`src/rtl/cnn_axi_pkg.sv`:
```
// Shared definitions for the CNN AXI read loaders: FSM state encoding,
// AXI AR-channel constants and beat geometry.
package cnn_axi_pkg;

  typedef enum logic [1:0] {
    ST_IDLE = 2'd0,
    ST_ADDR = 2'd1,
    ST_DATA = 2'd2,
    ST_FIN  = 2'd3
  } ifm_state_e;

  localparam logic [2:0] AXI_SIZE_32B   = 3'd5;
  localparam logic [1:0] AXI_BURST_INCR = 2'b01;

  localparam int BEAT_BYTES = 32;
  localparam int BEAT_SHIFT = $clog2(BEAT_BYTES);
  // Beats that fit in one 4 KB AXI page.
  localparam int PAGE_BEATS = 4096 / BEAT_BYTES;

endpackage

```
`src/rtl/ifm_burst_calc.sv`:
```
// Combinational burst sizing: the next burst is the smallest of the beats
// still to load, the configured burst cap and the beats left before the
// current address crosses a 4 KB page.
module ifm_burst_calc
  import cnn_axi_pkg::*;
#(
  parameter int REM_WIDTH = 20,
  parameter int LEN_WIDTH = 8,
  parameter int MAX_BURST = 128
) (
  input  logic [REM_WIDTH-1:0]    remaining,
  input  logic [11-BEAT_SHIFT:0]  page_beat,
  output logic [LEN_WIDTH:0]      burst_len
);

  localparam int LW1 = LEN_WIDTH + 1;
  localparam logic [LEN_WIDTH:0] MAX_L  = LW1'(MAX_BURST);
  localparam logic [LEN_WIDTH:0] PAGE_L = LW1'(PAGE_BEATS);

  logic [LEN_WIDTH:0] to_page;
  logic [LEN_WIDTH:0] cap;

  // Clamp the remaining count against the page boundary and the burst cap.
  always_comb begin
    to_page = PAGE_L - LW1'(page_beat);
    cap     = (to_page < MAX_L) ? to_page : MAX_L;
    if (remaining < REM_WIDTH'(cap)) begin
      burst_len = LW1'(remaining);
    end else begin
      burst_len = cap;
    end
  end

endmodule

```
`src/rtl/ifm_burst_loader.sv`:
```
// IFM burst loader: splits a DDR read of total_beats 32-byte beats into
// AXI INCR bursts (page- and cap-limited) and streams each returned beat
// into the IFM buffer one cycle after it is accepted.
// Optional build macro IFM_LOADER_RLAST_CHECK_EN: flag rlast that disagrees
// with the internal beat counter as an error.
module ifm_burst_loader
  import cnn_axi_pkg::*;
#(
  parameter int ADDR_WIDTH     = 32,
  parameter int AXI_WIDTH      = 256,
  parameter int ID_WIDTH       = 4,
  parameter int LEN_WIDTH      = 8,
  parameter int BUF_ADDR_WIDTH = 19,
  parameter int MAX_BURST      = 128
) (
  input  logic                      ACLK,
  input  logic                      ARESETN,
  input  logic                      start,
  input  logic [ADDR_WIDTH-1:0]     src_addr,
  input  logic [BUF_ADDR_WIDTH-1:0] buf_base,
  input  logic [BUF_ADDR_WIDTH:0]   total_beats,
  output logic [ID_WIDTH-1:0]       arid,
  output logic [ADDR_WIDTH-1:0]     araddr,
  output logic [LEN_WIDTH-1:0]      arlen,
  output logic [2:0]                arsize,
  output logic [1:0]                arburst,
  output logic                      arvalid,
  input  logic                      arready,
  input  logic [AXI_WIDTH-1:0]      rdata,
  input  logic [1:0]                rresp,
  input  logic                      rlast,
  input  logic                      rvalid,
  output logic                      rready,
  output logic                      wr_en,
  output logic [BUF_ADDR_WIDTH-1:0] wr_addr,
  output logic [AXI_WIDTH-1:0]      wr_data,
  output logic                      busy,
  output logic                      done,
  output logic                      err
);

  localparam int CNT_W = BUF_ADDR_WIDTH + 1;
  localparam int LW1   = LEN_WIDTH + 1;
  localparam logic [LEN_WIDTH:0] ONE_L = LW1'(1);

  ifm_state_e                state_q, state_d;
  logic                      run_q, run_d;
  logic [ADDR_WIDTH-1:0]     araddr_q, araddr_d;
  logic [LEN_WIDTH-1:0]      arlen_q, arlen_d;
  logic                      arvalid_q, arvalid_d;
  logic                      rready_q, rready_d;
  logic [CNT_W-1:0]          rem_q, rem_d;
  logic [LEN_WIDTH-1:0]      cnt_q, cnt_d;
  logic [BUF_ADDR_WIDTH-1:0] widx_q, widx_d;
  logic                      wr_en_q, wr_en_d;
  logic [BUF_ADDR_WIDTH-1:0] wr_addr_q, wr_addr_d;
  logic [AXI_WIDTH-1:0]      wr_data_q, wr_data_d;
  logic                      busy_q, busy_d;
  logic                      done_q, done_d;
  logic                      err_q, err_d;

  logic [LEN_WIDTH:0]        cur_len;
  logic [ADDR_WIDTH-1:0]     next_addr;
  logic [CNT_W-1:0]          calc_rem;
  logic [11-BEAT_SHIFT:0]    calc_page;
  logic [LEN_WIDTH:0]        calc_len;
  logic [LEN_WIDTH-1:0]      new_arlen;
  logic                      beat_ok;
  logic                      beat_last;
  logic                      rlast_err;

  // Length and address of the burst in flight, and where the next one starts.
  assign cur_len   = {1'b0, arlen_q} + ONE_L;
  assign next_addr = araddr_q + (ADDR_WIDTH'(cur_len) << BEAT_SHIFT);
  assign beat_ok   = rready_q && rvalid;
  assign beat_last = (cnt_q == arlen_q);

  // In IDLE the first burst is sized from the request; afterwards from
  // what is left once the current burst completes.
  assign calc_rem  = (state_q == ST_IDLE) ? total_beats : rem_q;
  assign calc_page = (state_q == ST_IDLE) ? src_addr[11:BEAT_SHIFT]
                                          : next_addr[11:BEAT_SHIFT];
  assign new_arlen = LEN_WIDTH'(calc_len - ONE_L);

  ifm_burst_calc #(
    .REM_WIDTH (CNT_W),
    .LEN_WIDTH (LEN_WIDTH),
    .MAX_BURST (MAX_BURST)
  ) u_calc (
    .remaining (calc_rem),
    .page_beat (calc_page),
    .burst_len (calc_len)
  );

`ifdef IFM_LOADER_RLAST_CHECK_EN
  assign rlast_err = beat_ok && (rlast != beat_last);
`else
  // rlast carries no information here; the beat counter alone ends a burst.
  logic unused_rlast;
  assign unused_rlast = rlast;
  assign rlast_err    = 1'b0;
`endif

  // Next-state and next-output logic for the loader FSM.
  always_comb begin
    state_d   = state_q;
    run_d     = 1'b1;
    araddr_d  = araddr_q;
    arlen_d   = arlen_q;
    arvalid_d = arvalid_q;
    rready_d  = rready_q;
    rem_d     = rem_q;
    cnt_d     = cnt_q;
    widx_d    = widx_q;
    wr_en_d   = 1'b0;
    wr_addr_d = wr_addr_q;
    wr_data_d = wr_data_q;
    busy_d    = busy_q;
    done_d    = 1'b0;
    err_d     = err_q;
    unique case (state_q)
      ST_IDLE: begin
        if (run_q && start) begin
          err_d  = 1'b0;
          widx_d = buf_base;
          rem_d  = total_beats;
          if (total_beats == '0) begin
            state_d = ST_FIN;
            done_d  = 1'b1;
          end else begin
            state_d   = ST_ADDR;
            busy_d    = 1'b1;
            arvalid_d = 1'b1;
            araddr_d  = src_addr;
            arlen_d   = new_arlen;
          end
        end
      end
      ST_ADDR: begin
        if (arvalid_q && arready) begin
          arvalid_d = 1'b0;
          rready_d  = 1'b1;
          cnt_d     = '0;
          rem_d     = rem_q - CNT_W'(cur_len);
          state_d   = ST_DATA;
        end
      end
      ST_DATA: begin
        if (beat_ok) begin
          wr_en_d   = 1'b1;
          wr_data_d = rdata;
          wr_addr_d = widx_q;
          widx_d    = widx_q + BUF_ADDR_WIDTH'(1);
          cnt_d     = cnt_q + LEN_WIDTH'(1);
          if (rresp != 2'b00 || rlast_err) begin
            err_d = 1'b1;
          end
          if (beat_last) begin
            rready_d = 1'b0;
            if (rem_q != '0) begin
              state_d   = ST_ADDR;
              arvalid_d = 1'b1;
              araddr_d  = next_addr;
              arlen_d   = new_arlen;
            end
          end
        end else if (!rready_q) begin
          // Final write went out last cycle; report completion now.
          state_d = ST_FIN;
          done_d  = 1'b1;
          busy_d  = 1'b0;
        end
      end
      ST_FIN: begin
        state_d = ST_IDLE;
      end
      default: state_d = ST_IDLE;
    endcase
  end

  // State and registered outputs; reset clears everything at once, and
  // run_q holds off start for one edge after reset release.
  always_ff @(posedge ACLK or negedge ARESETN) begin
    if (!ARESETN) begin
      state_q   <= ST_IDLE;
      run_q     <= 1'b0;
      araddr_q  <= '0;
      arlen_q   <= '0;
      arvalid_q <= 1'b0;
      rready_q  <= 1'b0;
      rem_q     <= '0;
      cnt_q     <= '0;
      widx_q    <= '0;
      wr_en_q   <= 1'b0;
      wr_addr_q <= '0;
      wr_data_q <= '0;
      busy_q    <= 1'b0;
      done_q    <= 1'b0;
      err_q     <= 1'b0;
    end else begin
      state_q   <= state_d;
      run_q     <= run_d;
      araddr_q  <= araddr_d;
      arlen_q   <= arlen_d;
      arvalid_q <= arvalid_d;
      rready_q  <= rready_d;
      rem_q     <= rem_d;
      cnt_q     <= cnt_d;
      widx_q    <= widx_d;
      wr_en_q   <= wr_en_d;
      wr_addr_q <= wr_addr_d;
      wr_data_q <= wr_data_d;
      busy_q    <= busy_d;
      done_q    <= done_d;
      err_q     <= err_d;
    end
  end

  assign arid    = '0;
  assign araddr  = araddr_q;
  assign arlen   = arlen_q;
  assign arsize  = run_q ? AXI_SIZE_32B : 3'd0;
  assign arburst = run_q ? AXI_BURST_INCR : 2'd0;
  assign arvalid = arvalid_q;
  assign rready  = rready_q;
  assign wr_en   = wr_en_q;
  assign wr_addr = wr_addr_q;
  assign wr_data = wr_data_q;
  assign busy    = busy_q;
  assign done    = done_q;
  assign err     = err_q;

endmodule

```
`config.mk`:
```
export PLATFORM = ihp-sg13g2
export DESIGN_NAME = ifm_burst_loader
export DESIGN_NICKNAME = d
export VERILOG_FILES = /design/src/rtl/cnn_axi_pkg.sv /design/src/rtl/ifm_burst_calc.sv /design/src/rtl/ifm_burst_loader.sv
export SDC_FILE = /design/constraint.sdc
export NUM_CORES = 1
export LEC_CHECK = 0
export BUFFER_PORTS_ARGS = -buffer_cell sg13g2_buf_2
export CAP_MARGIN = 25
export CORE_UTILIZATION = 54
export CTS_BUF_LIST = sg13g2_buf_16
export DETAILED_ROUTE_END_ITERATION = 7
export PLACE_DENSITY = 0.9
export SETUP_SLACK_MARGIN = 0.4
export SYNTH_ARGS = -nofsm -noshare
export SYNTH_HDL_FRONTEND = slang
export SYNTH_SLANG_ARGS = --single-unit
```
`constraint.sdc`:
```
create_clock -name ACLK -period 6.8 [get_ports ACLK]
set_input_delay 1.02 -clock ACLK [delete_from_list [all_inputs] [get_ports ACLK]]
set_output_delay 1.02 -clock ACLK [all_outputs]
set_load 0.01 [all_outputs]
```
==> run_results.csv, run 1 <==
group,metric,value,unit
run_status,status,"complete, no violations",
placement,numPlacedInstances,2252,
worst_setup_path,crit-reg2reg-launch,"arlen[1]",
cts,clk_path_buf_depth,3,
route,dr.pass1.iters,5,
worst_setup_path,worstPathRequired,6.94,ns
route,drt.antenna.violating_nets,0,
synthesis,yosys_register_bits,371,
timing,final-max-slew-violation-count,0,
synthesis,postSynthCellCount,1547,
timing,final_min_period_over_clock_period,47.4,%
timing,rsz0062_at_grt,"false",
worst_setup_path,criticalPathCategory,"in2reg",
power,cellPowerDensity,246,nW/µm²
global_routing,global_route.usage.total,16.5,%
cts,clock_sink_count,371,
flow_run,max_cap_violations,0,
synthesis,postSynth.topFlopCell,"sg13g2_dfrbpq_1",
cts,ctsHoldBuffers,0,
timing,fmax,310,MHz
timing,slew_headroom,82.4,%
cells_and_area,most_used_cells_in_the_layout_excluding_fill_and_tap_cells,"sg13g2_buf_2 (657), sg13g2_dfrbpq_1 (371), sg13g2_mux2_1 (289)",
timing,fin_ws,3.58,ns
synthesis,synth_top_cells_by_area,"sg13g2_dfrbpq_1 (57%), sg13g2_mux2_1 (17%), sg13g2_o21ai_1 (3.7%)",
cells_and_area,multi_input_area,12100,µm²
cells_and_area,areaGrowthSynthToFinish,27.3,%
min_path,whs_endpoint,"err",
worst_setup_path,worst_setup_path_start_kind,"primary input",
route,drt_iter0_drc,1408,
cells_and_area,most_common_cell_after_layout_fill_and_taps_aside,"sg13g2_buf_2",
worst_setup_path,end_kind,"register",
synthesis,post_synth_num_cell_types,39,
synthesis,synth_area,31800,µm²
power,p_leak,1440,nW
worst_setup_path,rr_worst_depth,12,
floorplan,design.core.area,57600,µm²
floorplan,die_width,278,µm
cts,ctsResizeCount,0,
route,route.final.wire_length,102000,µm
timing,setup_viol_count_final,0,
synthesis,yosysWarnings,1,
synthesis,synth_largest_type_area_fraction,57.2,%
worst_setup_path,maximum_fanout_count_along_the_critical_path,8,
global_routing,antenna_violations_before_repair,0,
synthesis,avgSynthCellArea,20.5,µm²
cts,h_tree_depth_reported_by_cts,3,
floorplan,die_height,278,µm
floorplan,die_area,77000,µm²
cts,numCtsBuffers,56,
cts,clock_tree_from_tritoncts,"built",
route,avgRoutedWirePerCell,44.1,µm
timing,hold_viol,0,
timing,max_fanout_violation_count,0,
floorplan,n_tap_cell,0,
synthesis,yosysTopAreaCell,"sg13g2_dfrbpq_1",
cells_and_area,finish.net_count,2645,
synthesis,synth_xor_area_share,1.92,%
cells_and_area,antenna_cells,0,
cells_and_area,layout.cells.non_filler,2310,
route,drt-vias-per-instance,7.06,
synthesis,synth_simple_gate_area_share,11.0,%
cts,post-cts-setup-buffers,0,
placement,gp_weighted_congestion,0.581,
cells_and_area,fillers,2323,
placement,dp_worst_setup_slack,3.44,ns
global_routing,number_of_global_route_vias_before_repair,15600,
synthesis,synth-seq-area-share,57.2,%
timing,fin_tns_setup,0,ns
min_path,worstHoldPathType,"reg2reg",
worst_setup_path,worst_ep_arrival_time,3.36,ns
min_path,holdCritStartpoint,"err",
synthesis,post_synth_mux_area_share,16.6,%
floorplan,rows,63,
floorplan,initial_utilization,55.1,%
cells_and_area,share_of_final_layout_standard_cells_stronger_than_drive_strength_1,31.3,%
synthesis,synth_compound_area_share,8.46,%
timing,final.min_clock_period,3.22,ns
route,vias,16300,
timing,clock_skew,0.0126,ns
cells_and_area,storage_element_area,18200,µm²
cts,clkSlewWorstSetupHoldPaths,0.02,ns
timing,worstMarginPinSlew,0.441,ns
cts,clock_latency_of_the_later_clocked_register_in_the_worst_skew_pair,0.28,ns
worst_setup_path,r2r_end,"arlen[1]",
min_path,holdPathStages,2,
placement,dp_hpwl,78700,µm
global_routing,largest_net_degree_at_the_start_of_global_routing,9,
global_routing,grt_pass1_wl,142000,µm
cts,clock-root-buffer,"sg13g2_buf_16",
global_routing,grt_overflow,0,
route,count_of_unresolved_drc_violations_after_routing,0,
worst_setup_path,reg2reg_setup_slack,3.85,ns
power,p_total,9.95,mW
placement,count_of_port_buffers_added_during_placement,657,
power,vdd_ir_drop_max,3.05,mV
synthesis,dominant_combinational_cell_family_by_area_after_synthesis,"multiplexers",
floorplan,io_pins,665,
[power breakdown]
part | total (mW) | switching, mW | internal (mW)
clock | 1.91 | 0.668 | 1.24
sequential | 4.89 | 0.518 | 4.37
combinational | 3.16 | 1.74 | 1.42
total | 9.95 | 2.92 | 7.03
[cell usage after synthesis, types with 14 or more instances]
library cell and instances:
sg13g2_nor2_1 78, sg13g2_nand2_1 81, sg13g2_nand4_1 21, sg13g2_nand2b_1 20, sg13g2_a21o_1 14, sg13g2_buf_1 99
sg13g2_nor3_1 34, sg13g2_a221oi_1 23, sg13g2_xnor2_1 33, sg13g2_nor4_1 14, sg13g2_a21oi_1 56, sg13g2_o21ai_1 129
sg13g2_mux2_1 289, sg13g2_dfrbpq_1 371, sg13g2_buf_4 16, sg13g2_and3_1 17, sg13g2_nand3_1 52, sg13g2_and2_1 18
sg13g2_a22oi_1 42, sg13g2_inv_1 58
[state kept, by name, indices dropped and copies added, names as in the netlist, 2 cells and up]
signal / count
widx_q: 19
cnt_q: 8
arlen: 8
wr_addr: 19
state_q: 2
araddr: 32
wr_data: 256
rem_q: 20
[routing by layer]
metal | global-route usage [%] | wire [µm] | up-vias
Metal5 | 0.220 | 354 | -
Metal4 | 1.82 | 7140 | 16
Metal3 | 25.0 | 44500 | 918
Metal2 | 40.8 | 49800 | 8101
Metal1 | - | - | 7283
[kinds of logic after synthesis]
kind of cell	Yosys count
flip-flops	371
multiplexers	290
other	2
XOR/XNOR	42
AO/OA/AOI/OAI	267
AND/OR/NAND/NOR	387
buffers and inverters	188
[stage by stage]
stage          util [%]  area, µm²  hold slack (ns)
4_1_cts            70.2      40400            0.299
3_3_place_gp       65.6      37800            0.284
6_report           70.2      40400            0.295
2_1_floorplan         -      31800            0.270
5_1_grt            70.2      40400            0.317
3_5_place_dp       65.6      37800            0.291
[worst max-delay path, cell delays in order]
cell            delay [ns]
sg13g2_buf_2          0.06
sg13g2_nand2_1        0.15
sg13g2_nor2_1         0.17
sg13g2_buf_1          0.23
sg13g2_buf_1          0.23
sg13g2_buf_1          0.23
sg13g2_buf_1          0.23
sg13g2_buf_1          0.25
sg13g2_buf_1          0.25
sg13g2_buf_1          0.27
sg13g2_mux2_1         0.25
[worst max-delay path by stage]
stage	endpoint	slack, ns	depth (start not counted)	startpoint
floorplan	arlen[0]	4.31	12	total_beats[0]
global placement	wr_data[14]	3.61	11	rvalid
detailed placement	wr_data[157]	3.44	11	rvalid
CTS	wr_data[11]	3.67	11	rvalid
global route	wr_data[11]	3.50	11	rvalid
finish	wr_data[11]	3.58	11	rvalid
[final cells by class]
class / instances / share of cell area, %
Multi-Input combinational cell: 986 / 29.8
Sequential cell: 371 / 44.9
Inverter: 58 / 0.781
Clock buffer: 58 / 6.50
Tie cell: 7 / 0.126
Timing Repair Buffer: 830 / 17.8
(Power assumes the default switching activity.)
==> run 2: changes to the inputs <==
--- a/config.mk
+++ b/config.mk
@@ -7,10 +7,10 @@
 export LEC_CHECK = 0
 export BUFFER_PORTS_ARGS = -buffer_cell sg13g2_buf_2
 export CAP_MARGIN = 25
-export CORE_UTILIZATION = 54
+export CORE_UTILIZATION = 51
 export CTS_BUF_LIST = sg13g2_buf_16
 export DETAILED_ROUTE_END_ITERATION = 7
-export PLACE_DENSITY = 0.9
+export PLACE_DENSITY = 0.86
 export SETUP_SLACK_MARGIN = 0.4
 export SYNTH_ARGS = -nofsm -noshare
 export SYNTH_HDL_FRONTEND = slang
==> constraint.sdc (replaced) <==
create_clock -name ACLK -period 3.21 [get_ports ACLK]
set_input_delay 0.4815 -clock ACLK [delete_from_list [all_inputs] [get_ports ACLK]]
set_output_delay 0.4815 -clock ACLK [all_outputs]
set_load 0.01 [all_outputs]
==> run_results.csv, run 2 (synthesis results as in run 1) <==
group,metric,value,unit
timing,fin_tns_setup,0,ns
placement,dp_worst_setup_slack,0.547,ns
min_path,holdPathStages,2,
cts,clock_latency_of_the_later_clocked_register_in_the_worst_skew_pair,0.27,ns
timing,final-max-slew-violation-count,0,
power,vdd_ir_drop_max,7.33,mV
worst_setup_path,end_kind,"register",
cts,numCtsBuffers,56,
cts,clkSlewWorstSetupHoldPaths,0.02,ns
floorplan,initial_utilization,51.9,%
power,cellPowerDensity,518,nW/µm²
worst_setup_path,cp_cell_sequence,"buf_1 > and3_1 > a21oi_2 > a221oi_1 > nand2_1 > nand3_1 > a21oi_1 > o21ai_1 > and3_1 > buf_1 > nand3_1 > or3_1 > nand4_1",
cells_and_area,share_of_final_layout_standard_cells_stronger_than_drive_strength_1,31.5,%
cts,ctsHoldBuffers,0,
cells_and_area,storage_element_area,18200,µm²
worst_setup_path,critical_path.top_delay_family,"simple AND/OR/NAND/NOR gates",
route,dr.pass1.iters,5,
worst_setup_path,cpMaxStageDelayCell,"sg13g2_a221oi_1",
timing,hold_viol,0,
cells_and_area,antenna_cells,0,
timing,max_fanout_violation_count,0,
route,vias,16200,
floorplan,die_area,81000,µm²
timing,rsz0062_at_grt,"false",
cts,clock-root-buffer,"sg13g2_buf_16",
placement,dp_hpwl,76700,µm
run_status,status,"complete, no violations",
route,drt_iter0_drc,1550,
min_path,holdCritStartpoint,"rem_q[18]",
cells_and_area,finish.net_count,2664,
worst_setup_path,worst_setup_path_start_kind,"register",
min_path,worstHoldPathType,"reg2reg",
route,drt-vias-per-instance,6.94,
timing,fmax,371,MHz
worst_setup_path,worst_path_max_stage_delay,0.37,ns
cells_and_area,areaGrowthSynthToFinish,27.8,%
cells_and_area,multi_input_area,12100,µm²
timing,final.min_clock_period,2.69,ns
timing,slew_headroom,72.2,%
worst_setup_path,reg2reg_setup_slack,0.52,ns
global_routing,global_route.usage.total,15.3,%
floorplan,rows,65,
placement,count_of_port_buffers_added_during_placement,657,
timing,holdWs,0.299,ns
floorplan,design.core.area,61200,µm²
worst_setup_path,timing.critical_path.buf_inv,2,
global_routing,grt_pass1_wl,138000,µm
floorplan,die_height,285,µm
floorplan,n_tap_cell,0,
worst_setup_path,worstPathRequired,3.35,ns
flow_run,max_cap_violations,0,
worst_setup_path,rr_worst_depth,13,
global_routing,number_of_global_route_vias_before_repair,15500,
global_routing,antenna_violations_before_repair,0,
worst_setup_path,r2r_end,"araddr[27]",
timing,worstMarginPinSlew,0.698,ns
timing,clock_skew,0.00817,ns
route,avgRoutedWirePerCell,42.8,µm
cts,clock_sink_count,371,
timing,fin_ws,0.516,ns
cells_and_area,largest_reg_flops,256,
floorplan,io_pins,665,
floorplan,die_width,285,µm
timing,setup_viol_count_final,0,
worst_setup_path,criticalPathCategory,"reg2reg",
cts,h_tree_depth_reported_by_cts,3,
worst_setup_path,crit-reg2reg-launch,"arlen[2]",
cells_and_area,fillers,2613,
cts,clk_path_buf_depth,3,
cells_and_area,most_common_cell_after_layout_fill_and_taps_aside,"sg13g2_buf_2",
global_routing,grt_overflow,0,
cts,clock_tree_from_tritoncts,"built",
timing,final_min_period_over_clock_period,83.9,%
cells_and_area,most_used_cells_in_the_layout_excluding_fill_and_tap_cells,"sg13g2_buf_2 (664), sg13g2_dfrbpq_1 (370), sg13g2_mux2_1 (289)",
route,count_of_unresolved_drc_violations_after_routing,0,
route,drt.antenna.violating_nets,0,
global_routing,largest_net_degree_at_the_start_of_global_routing,9,
route,route.final.wire_length,99800,µm
worst_setup_path,maximum_fanout_count_along_the_critical_path,8,
cells_and_area,final_util,66.3,%
placement,gp_weighted_congestion,0.579,
min_path,whs_endpoint,"rem_q[18]",
worst_setup_path,worst_ep_arrival_time,2.84,ns
power,p_leak,1650,nW
## run 2: worst max path at each step
stage	startpoint	to	slack [ns]	cells after the start
after global placement	arlen[0]	arlen[5]	0.67	13
after floorplan	araddr[5]	arlen[2]	0.99	14
after global routing	arlen[2]	arlen[2]	0.40	13
after detailed placement	arlen[2]	arlen[5]	0.55	13
after CTS	arlen[2]	arlen[5]	0.52	13
final	arlen[2]	araddr[27]	0.52	13
## run 2: layout make-up
type	instances	share of cell area (%)
repair buffers	849	18.2
flip-flops and latches	371	44.8
multi-input cells	986	29.7
clock buffers	58	6.48
inverters	58	0.778
tie cells	7	0.125
## run 2: layer usage
layer,vias to the layer above,track usage (%),routed length (µm)
Metal3,887,23.5,43700
Metal2,7910,37.7,49100
Metal1,7334,-,-
Metal4,34,1.70,6760
Metal5,-,0,197
## run 2: timing repair
item                                    CTS  global route
endpoints found under the setup margin    0            19
gates resized for setup                   0             1
setup buffers                             0            10
## run 2: worst min-delay path, cell delays in order, from the launching register on
cell             delay (ns)
sg13g2_dfrbpq_1        0.18
sg13g2_a21oi_1         0.05
sg13g2_a21oi_1         0.03
## run 2: per-stage QoR
step | std cells | total power, mW | area [µm²]
final | 2329 | 21.0 | 40600
after global routing | 2329 | 21.7 | 40600
after CTS | 2319 | 20.8 | 40500
after detailed placement | 2261 | 16.6 | 37900
after global placement | 2261 | 16.4 | 37900
after floorplan | 1552 | 13.7 | 31800
## run 2: power by group
part / switching, mW / total, mW / internal, mW
Clock: 1.42 / 4.05 / 2.63
Sequential: 1.08 / 10.3 / 9.25
Combinational: 3.63 / 6.67 / 3.04
==> run 3: changes to the inputs <==
--- a/config.mk
+++ b/config.mk
@@ -5,6 +5,7 @@
 export SDC_FILE = /design/constraint.sdc
 export NUM_CORES = 1
 export LEC_CHECK = 0
+export ABC_AREA = 1
 export BUFFER_PORTS_ARGS = -buffer_cell sg13g2_buf_2
 export CAP_MARGIN = 25
 export CORE_UTILIZATION = 51
==> constraint.sdc (replaced) <==
create_clock -name ACLK -period 2.7 [get_ports ACLK]
set_input_delay 0.405 -clock ACLK [delete_from_list [all_inputs] [get_ports ACLK]]
set_output_delay 0.405 -clock ACLK [all_outputs]
set_load 0.01 [all_outputs]
==> run_results.csv, run 3 <==
group,metric,value,unit
worst_setup_path,end_kind,"register",
cts,clock_latency_of_the_later_clocked_register_in_the_worst_skew_pair,0.27,ns
timing,max_fanout_violation_count,0,
cells_and_area,finish.net_count,2786,
cts,clock_sink_count,371,
route,dr.pass1.iters,4,
floorplan,die_height,281,µm
cts,clk_path_buf_depth,3,
cells_and_area,areaGrowthSynthToFinish,33.1,%
run_status,status,"complete, no violations",
timing,fin_tns_setup,0,ns
timing,final.min_clock_period,2.56,ns
timing,worstMarginPinSlew,0.288,ns
cts,h_tree_depth_reported_by_cts,3,
worst_setup_path,reg2reg_setup_slack,0.14,ns
synthesis,synthMostInstantiatedCell,"sg13g2_dfrbpq_1",
power,clock_power_share,18.0,%
floorplan,design.core.area,59500,µm²
route,vias,15800,
route,drt-vias-per-instance,6.44,
route,metal4WireLength,5010,µm
worst_setup_path,worstPathRequired,2.83,ns
placement,dp_hpwl,71200,µm
timing,final-max-slew-violation-count,0,
route,wl_metal2,47400,µm
floorplan,io_pins,665,
power,cellPowerDensity,650,nW/µm²
synthesis,postSynth.topFlopCell,"sg13g2_dfrbpq_1",
floorplan,rows,64,
cells_and_area,antenna_cells,0,
route,drt.antenna.violating_nets,0,
power,p_total,26.7,mW
worst_setup_path,maximum_fanout_count_along_the_critical_path,5,
cts,clock_tree_from_tritoncts,"built",
power,vdd_ir_drop_max,9.56,mV
synthesis,postSynthCellCount,1555,
worst_setup_path,crit-reg2reg-launch,"arlen[0]",
flow_run,max_cap_violations,0,
floorplan,die_width,281,µm
global_routing,grt_overflow,0,
worst_setup_path,worst_setup_path_start_kind,"register",
worst_setup_path,criticalPathCategory,"reg2reg",
route,route.final.wire_length,94200,µm
power,p_sw_share,30.5,%
cts,clkSlewWorstSetupHoldPaths,0.02,ns
synthesis,yosys_register_bits,371,
route,drt_iter0_drc,1172,
timing,rsz0062_at_grt,"true",
timing,hold_viol,0,
timing,clock_skew,0.00921,ns
cts,clock-root-buffer,"sg13g2_buf_16",
worst_setup_path,worst_ep_arrival_time,2.69,ns
cells_and_area,most_used_cells_in_the_layout_excluding_fill_and_tap_cells,"sg13g2_buf_2 (681), sg13g2_dfrbpq_1 (369), sg13g2_mux2_1 (266)",
synthesis,yosysWarnings,1,
route,count_of_unresolved_drc_violations_after_routing,0,
power,p_leak,1530,nW
placement,gp_weighted_congestion,0.679,
power,proportion_of_power_drawn_by_flip_flops_and_latches,46.3,%
synthesis,synth_largest_type_area_fraction,58.9,%
global_routing,grt_pass1_wl,133000,µm
cells_and_area,final_util,69.1,%
cts,numCtsBuffers,56,
power,combinationalPowerShare,35.8,%
worst_setup_path,worst_setup_path_endpoint,"araddr[26]",
timing,setup_viol_count_final,0,
min_path,worstHoldPathType,"reg2reg",
worst_setup_path,rr_worst_depth,24,
cells_and_area,share_of_final_layout_standard_cells_stronger_than_drive_strength_1,34.3,%
route,avgRoutedWirePerCell,38.4,µm
synthesis,yosysTopAreaCell,"sg13g2_dfrbpq_1",
timing,final_min_period_over_clock_period,94.9,%
cts,ctsHoldBuffers,0,
cells_and_area,most_common_cell_after_layout_fill_and_taps_aside,"sg13g2_buf_2",
synthesis,avgSynthCellArea,19.9,µm²
global_routing,number_of_global_route_vias_before_repair,15200,
floorplan,n_tap_cell,0,
worst_setup_path,r2r_end,"araddr[26]",
timing,fmax,390,MHz
global_routing,largest_net_degree_at_the_start_of_global_routing,9,
cells_and_area,largest_reg_flops,256,
floorplan,initial_utilization,51.9,%
route,metal3WireLength,41500,µm
global_routing,antenna_violations_before_repair,1,
timing,slew_headroom,88.5,%
global_routing,global_route.usage.total,14.9,%
worst_setup_path,cp-startpoint,"arlen[0]",
synthesis,synth-seq-area-share,58.9,%
synthesis,synth_top_cells_by_area,"sg13g2_dfrbpq_1 (59%), sg13g2_mux2_1 (16%), sg13g2_nand2_1 (4.0%)",
power,power_report.internal_total,18.6,mW
power,p_switching,8.13,mW
placement,count_of_port_buffers_added_during_placement,657,
floorplan,die_area,79000,µm²
synthesis,synth_commonest_cells,"sg13g2_dfrbpq_1 (371), sg13g2_mux2_1 (266), sg13g2_nand2_1 (169), sg13g2_inv_1 (113), sg13g2_o21ai_1 (111)",
synthesis,post_synth_num_cell_types,33,
synthesis,synth_area,30900,µm²
-- run 3: changes by cell type after synthesis, moves of 23 or more --
| cell | previous run | this run |
|---|---|---|
| sg13g2_a221oi_1 | 23 | 0 |
| sg13g2_buf_1 | 99 | 76 |
| sg13g2_mux2_1 | 289 | 266 |
| sg13g2_a21oi_1 | 56 | 103 |
| sg13g2_inv_1 | 58 | 113 |
| sg13g2_a22oi_1 | 42 | 16 |
| sg13g2_nand2_1 | 81 | 169 |
-- run 3: cell type report --
cell class                 count  area, µm²
fill                        2425      18400
sequential                   371      18200
multi-input combinational    979      11600
timing repair buffer         917       7980
clock buffer                  58       2630
inverter                     119        664
tie                            7       50.8
-- run 3: cell families (layout without fill, tap and decap cells) --
logic type / Yosys count / count (layout) / synth area share, %
compound gates: 253 / 253 / 7.80
simple gates: 412 / 412 / 11.0
other cells: 2 / 7 / 0.0470
flops: 371 / 371 / 58.9
mux: 266 / 266 / 15.6
xor+xnor: 48 / 48 / 2.26
buf+inv: 203 / 1094 / 4.36
-- run 3: how the worst min path moves through the flow --
stage	start	endpoint	cells after the start
final	widx_q[5]	widx_q[5]	2
after global routing	rdata[75]	wr_data[75]	2
after CTS	rdata[28]	wr_data[28]	2
after detailed placement	widx_q[5]	widx_q[5]	2
after global placement	widx_q[5]	widx_q[5]	2
after floorplan	widx_q[5]	widx_q[5]	2
-- run 3: stage by stage --
stage	cell area, µm²	cells	hold WS [ns]	setup WS (ns)
6_report	41100	2451	0.290	0.138
5_1_grt	41100	2451	0.272	-0.0546
4_1_cts	40700	2419	0.270	0.256
3_5_place_dp	37600	2313	0.285	0.0383
3_3_place_gp	37600	2313	0.279	0.125
2_1_floorplan	30900	1560	0.268	0.273
-- run 3: power groups by stage --
stage / combinational (mW) / clock (mW) / sequential, mW
final: 9.55 / 4.80 / 12.3
after global routing: 10.2 / 4.97 / 12.5
after CTS: 9.19 / 4.77 / 12.3
after detailed placement: 8.71 / 0 / 12.3
after global placement: 8.48 / 0 / 12.1
after floorplan: 4.62 / 0 / 12.5
-- run 3: worst max-delay path, stage by stage (launching register included) --
cell and delay (ns):
sg13g2_dfrbpq_2 0.22, sg13g2_nand3_1 0.13, sg13g2_nor2_2 0.15, sg13g2_nand3_1 0.16, sg13g2_nor2_2 0.09, sg13g2_inv_2 0.04
sg13g2_nor2_2 0.06, sg13g2_inv_2 0.04, sg13g2_nand2_2 0.06, sg13g2_nor2_2 0.07, sg13g2_inv_4 0.03, sg13g2_nand2_2 0.06
sg13g2_inv_2 0.03, sg13g2_nand4_1 0.15, sg13g2_nand2_2 0.08, sg13g2_nand4_1 0.17, sg13g2_nor3_2 0.16, sg13g2_nand4_1 0.17
sg13g2_buf_1 0.11, sg13g2_buf_2 0.09, sg13g2_nor2_2 0.08, sg13g2_a21oi_2 0.08, sg13g2_nor2_2 0.06, sg13g2_nor2_2 0.04
sg13g2_o21ai_1 0.11
-- run 3: repair_timing --
item / CTS / global route
resized for setup: 30 / 45
gates cloned: 0 / 0
pin swaps: 23 / 47
setup endpoints to repair: 31 / 42
endpoints found under the hold margin: 0 / 0
setup buffers: 48 / 32
-- run 3: layer usage --
metal   global-route usage (%)  part of all wire (%)  vias to the layer above
Metal5                   0.117                  0.28                        -
Metal1                       -                     -                     7358
Metal4                    1.08                   5.3                       16
Metal2                    36.7                    50                     7750
Metal3                    23.2                    44                      672
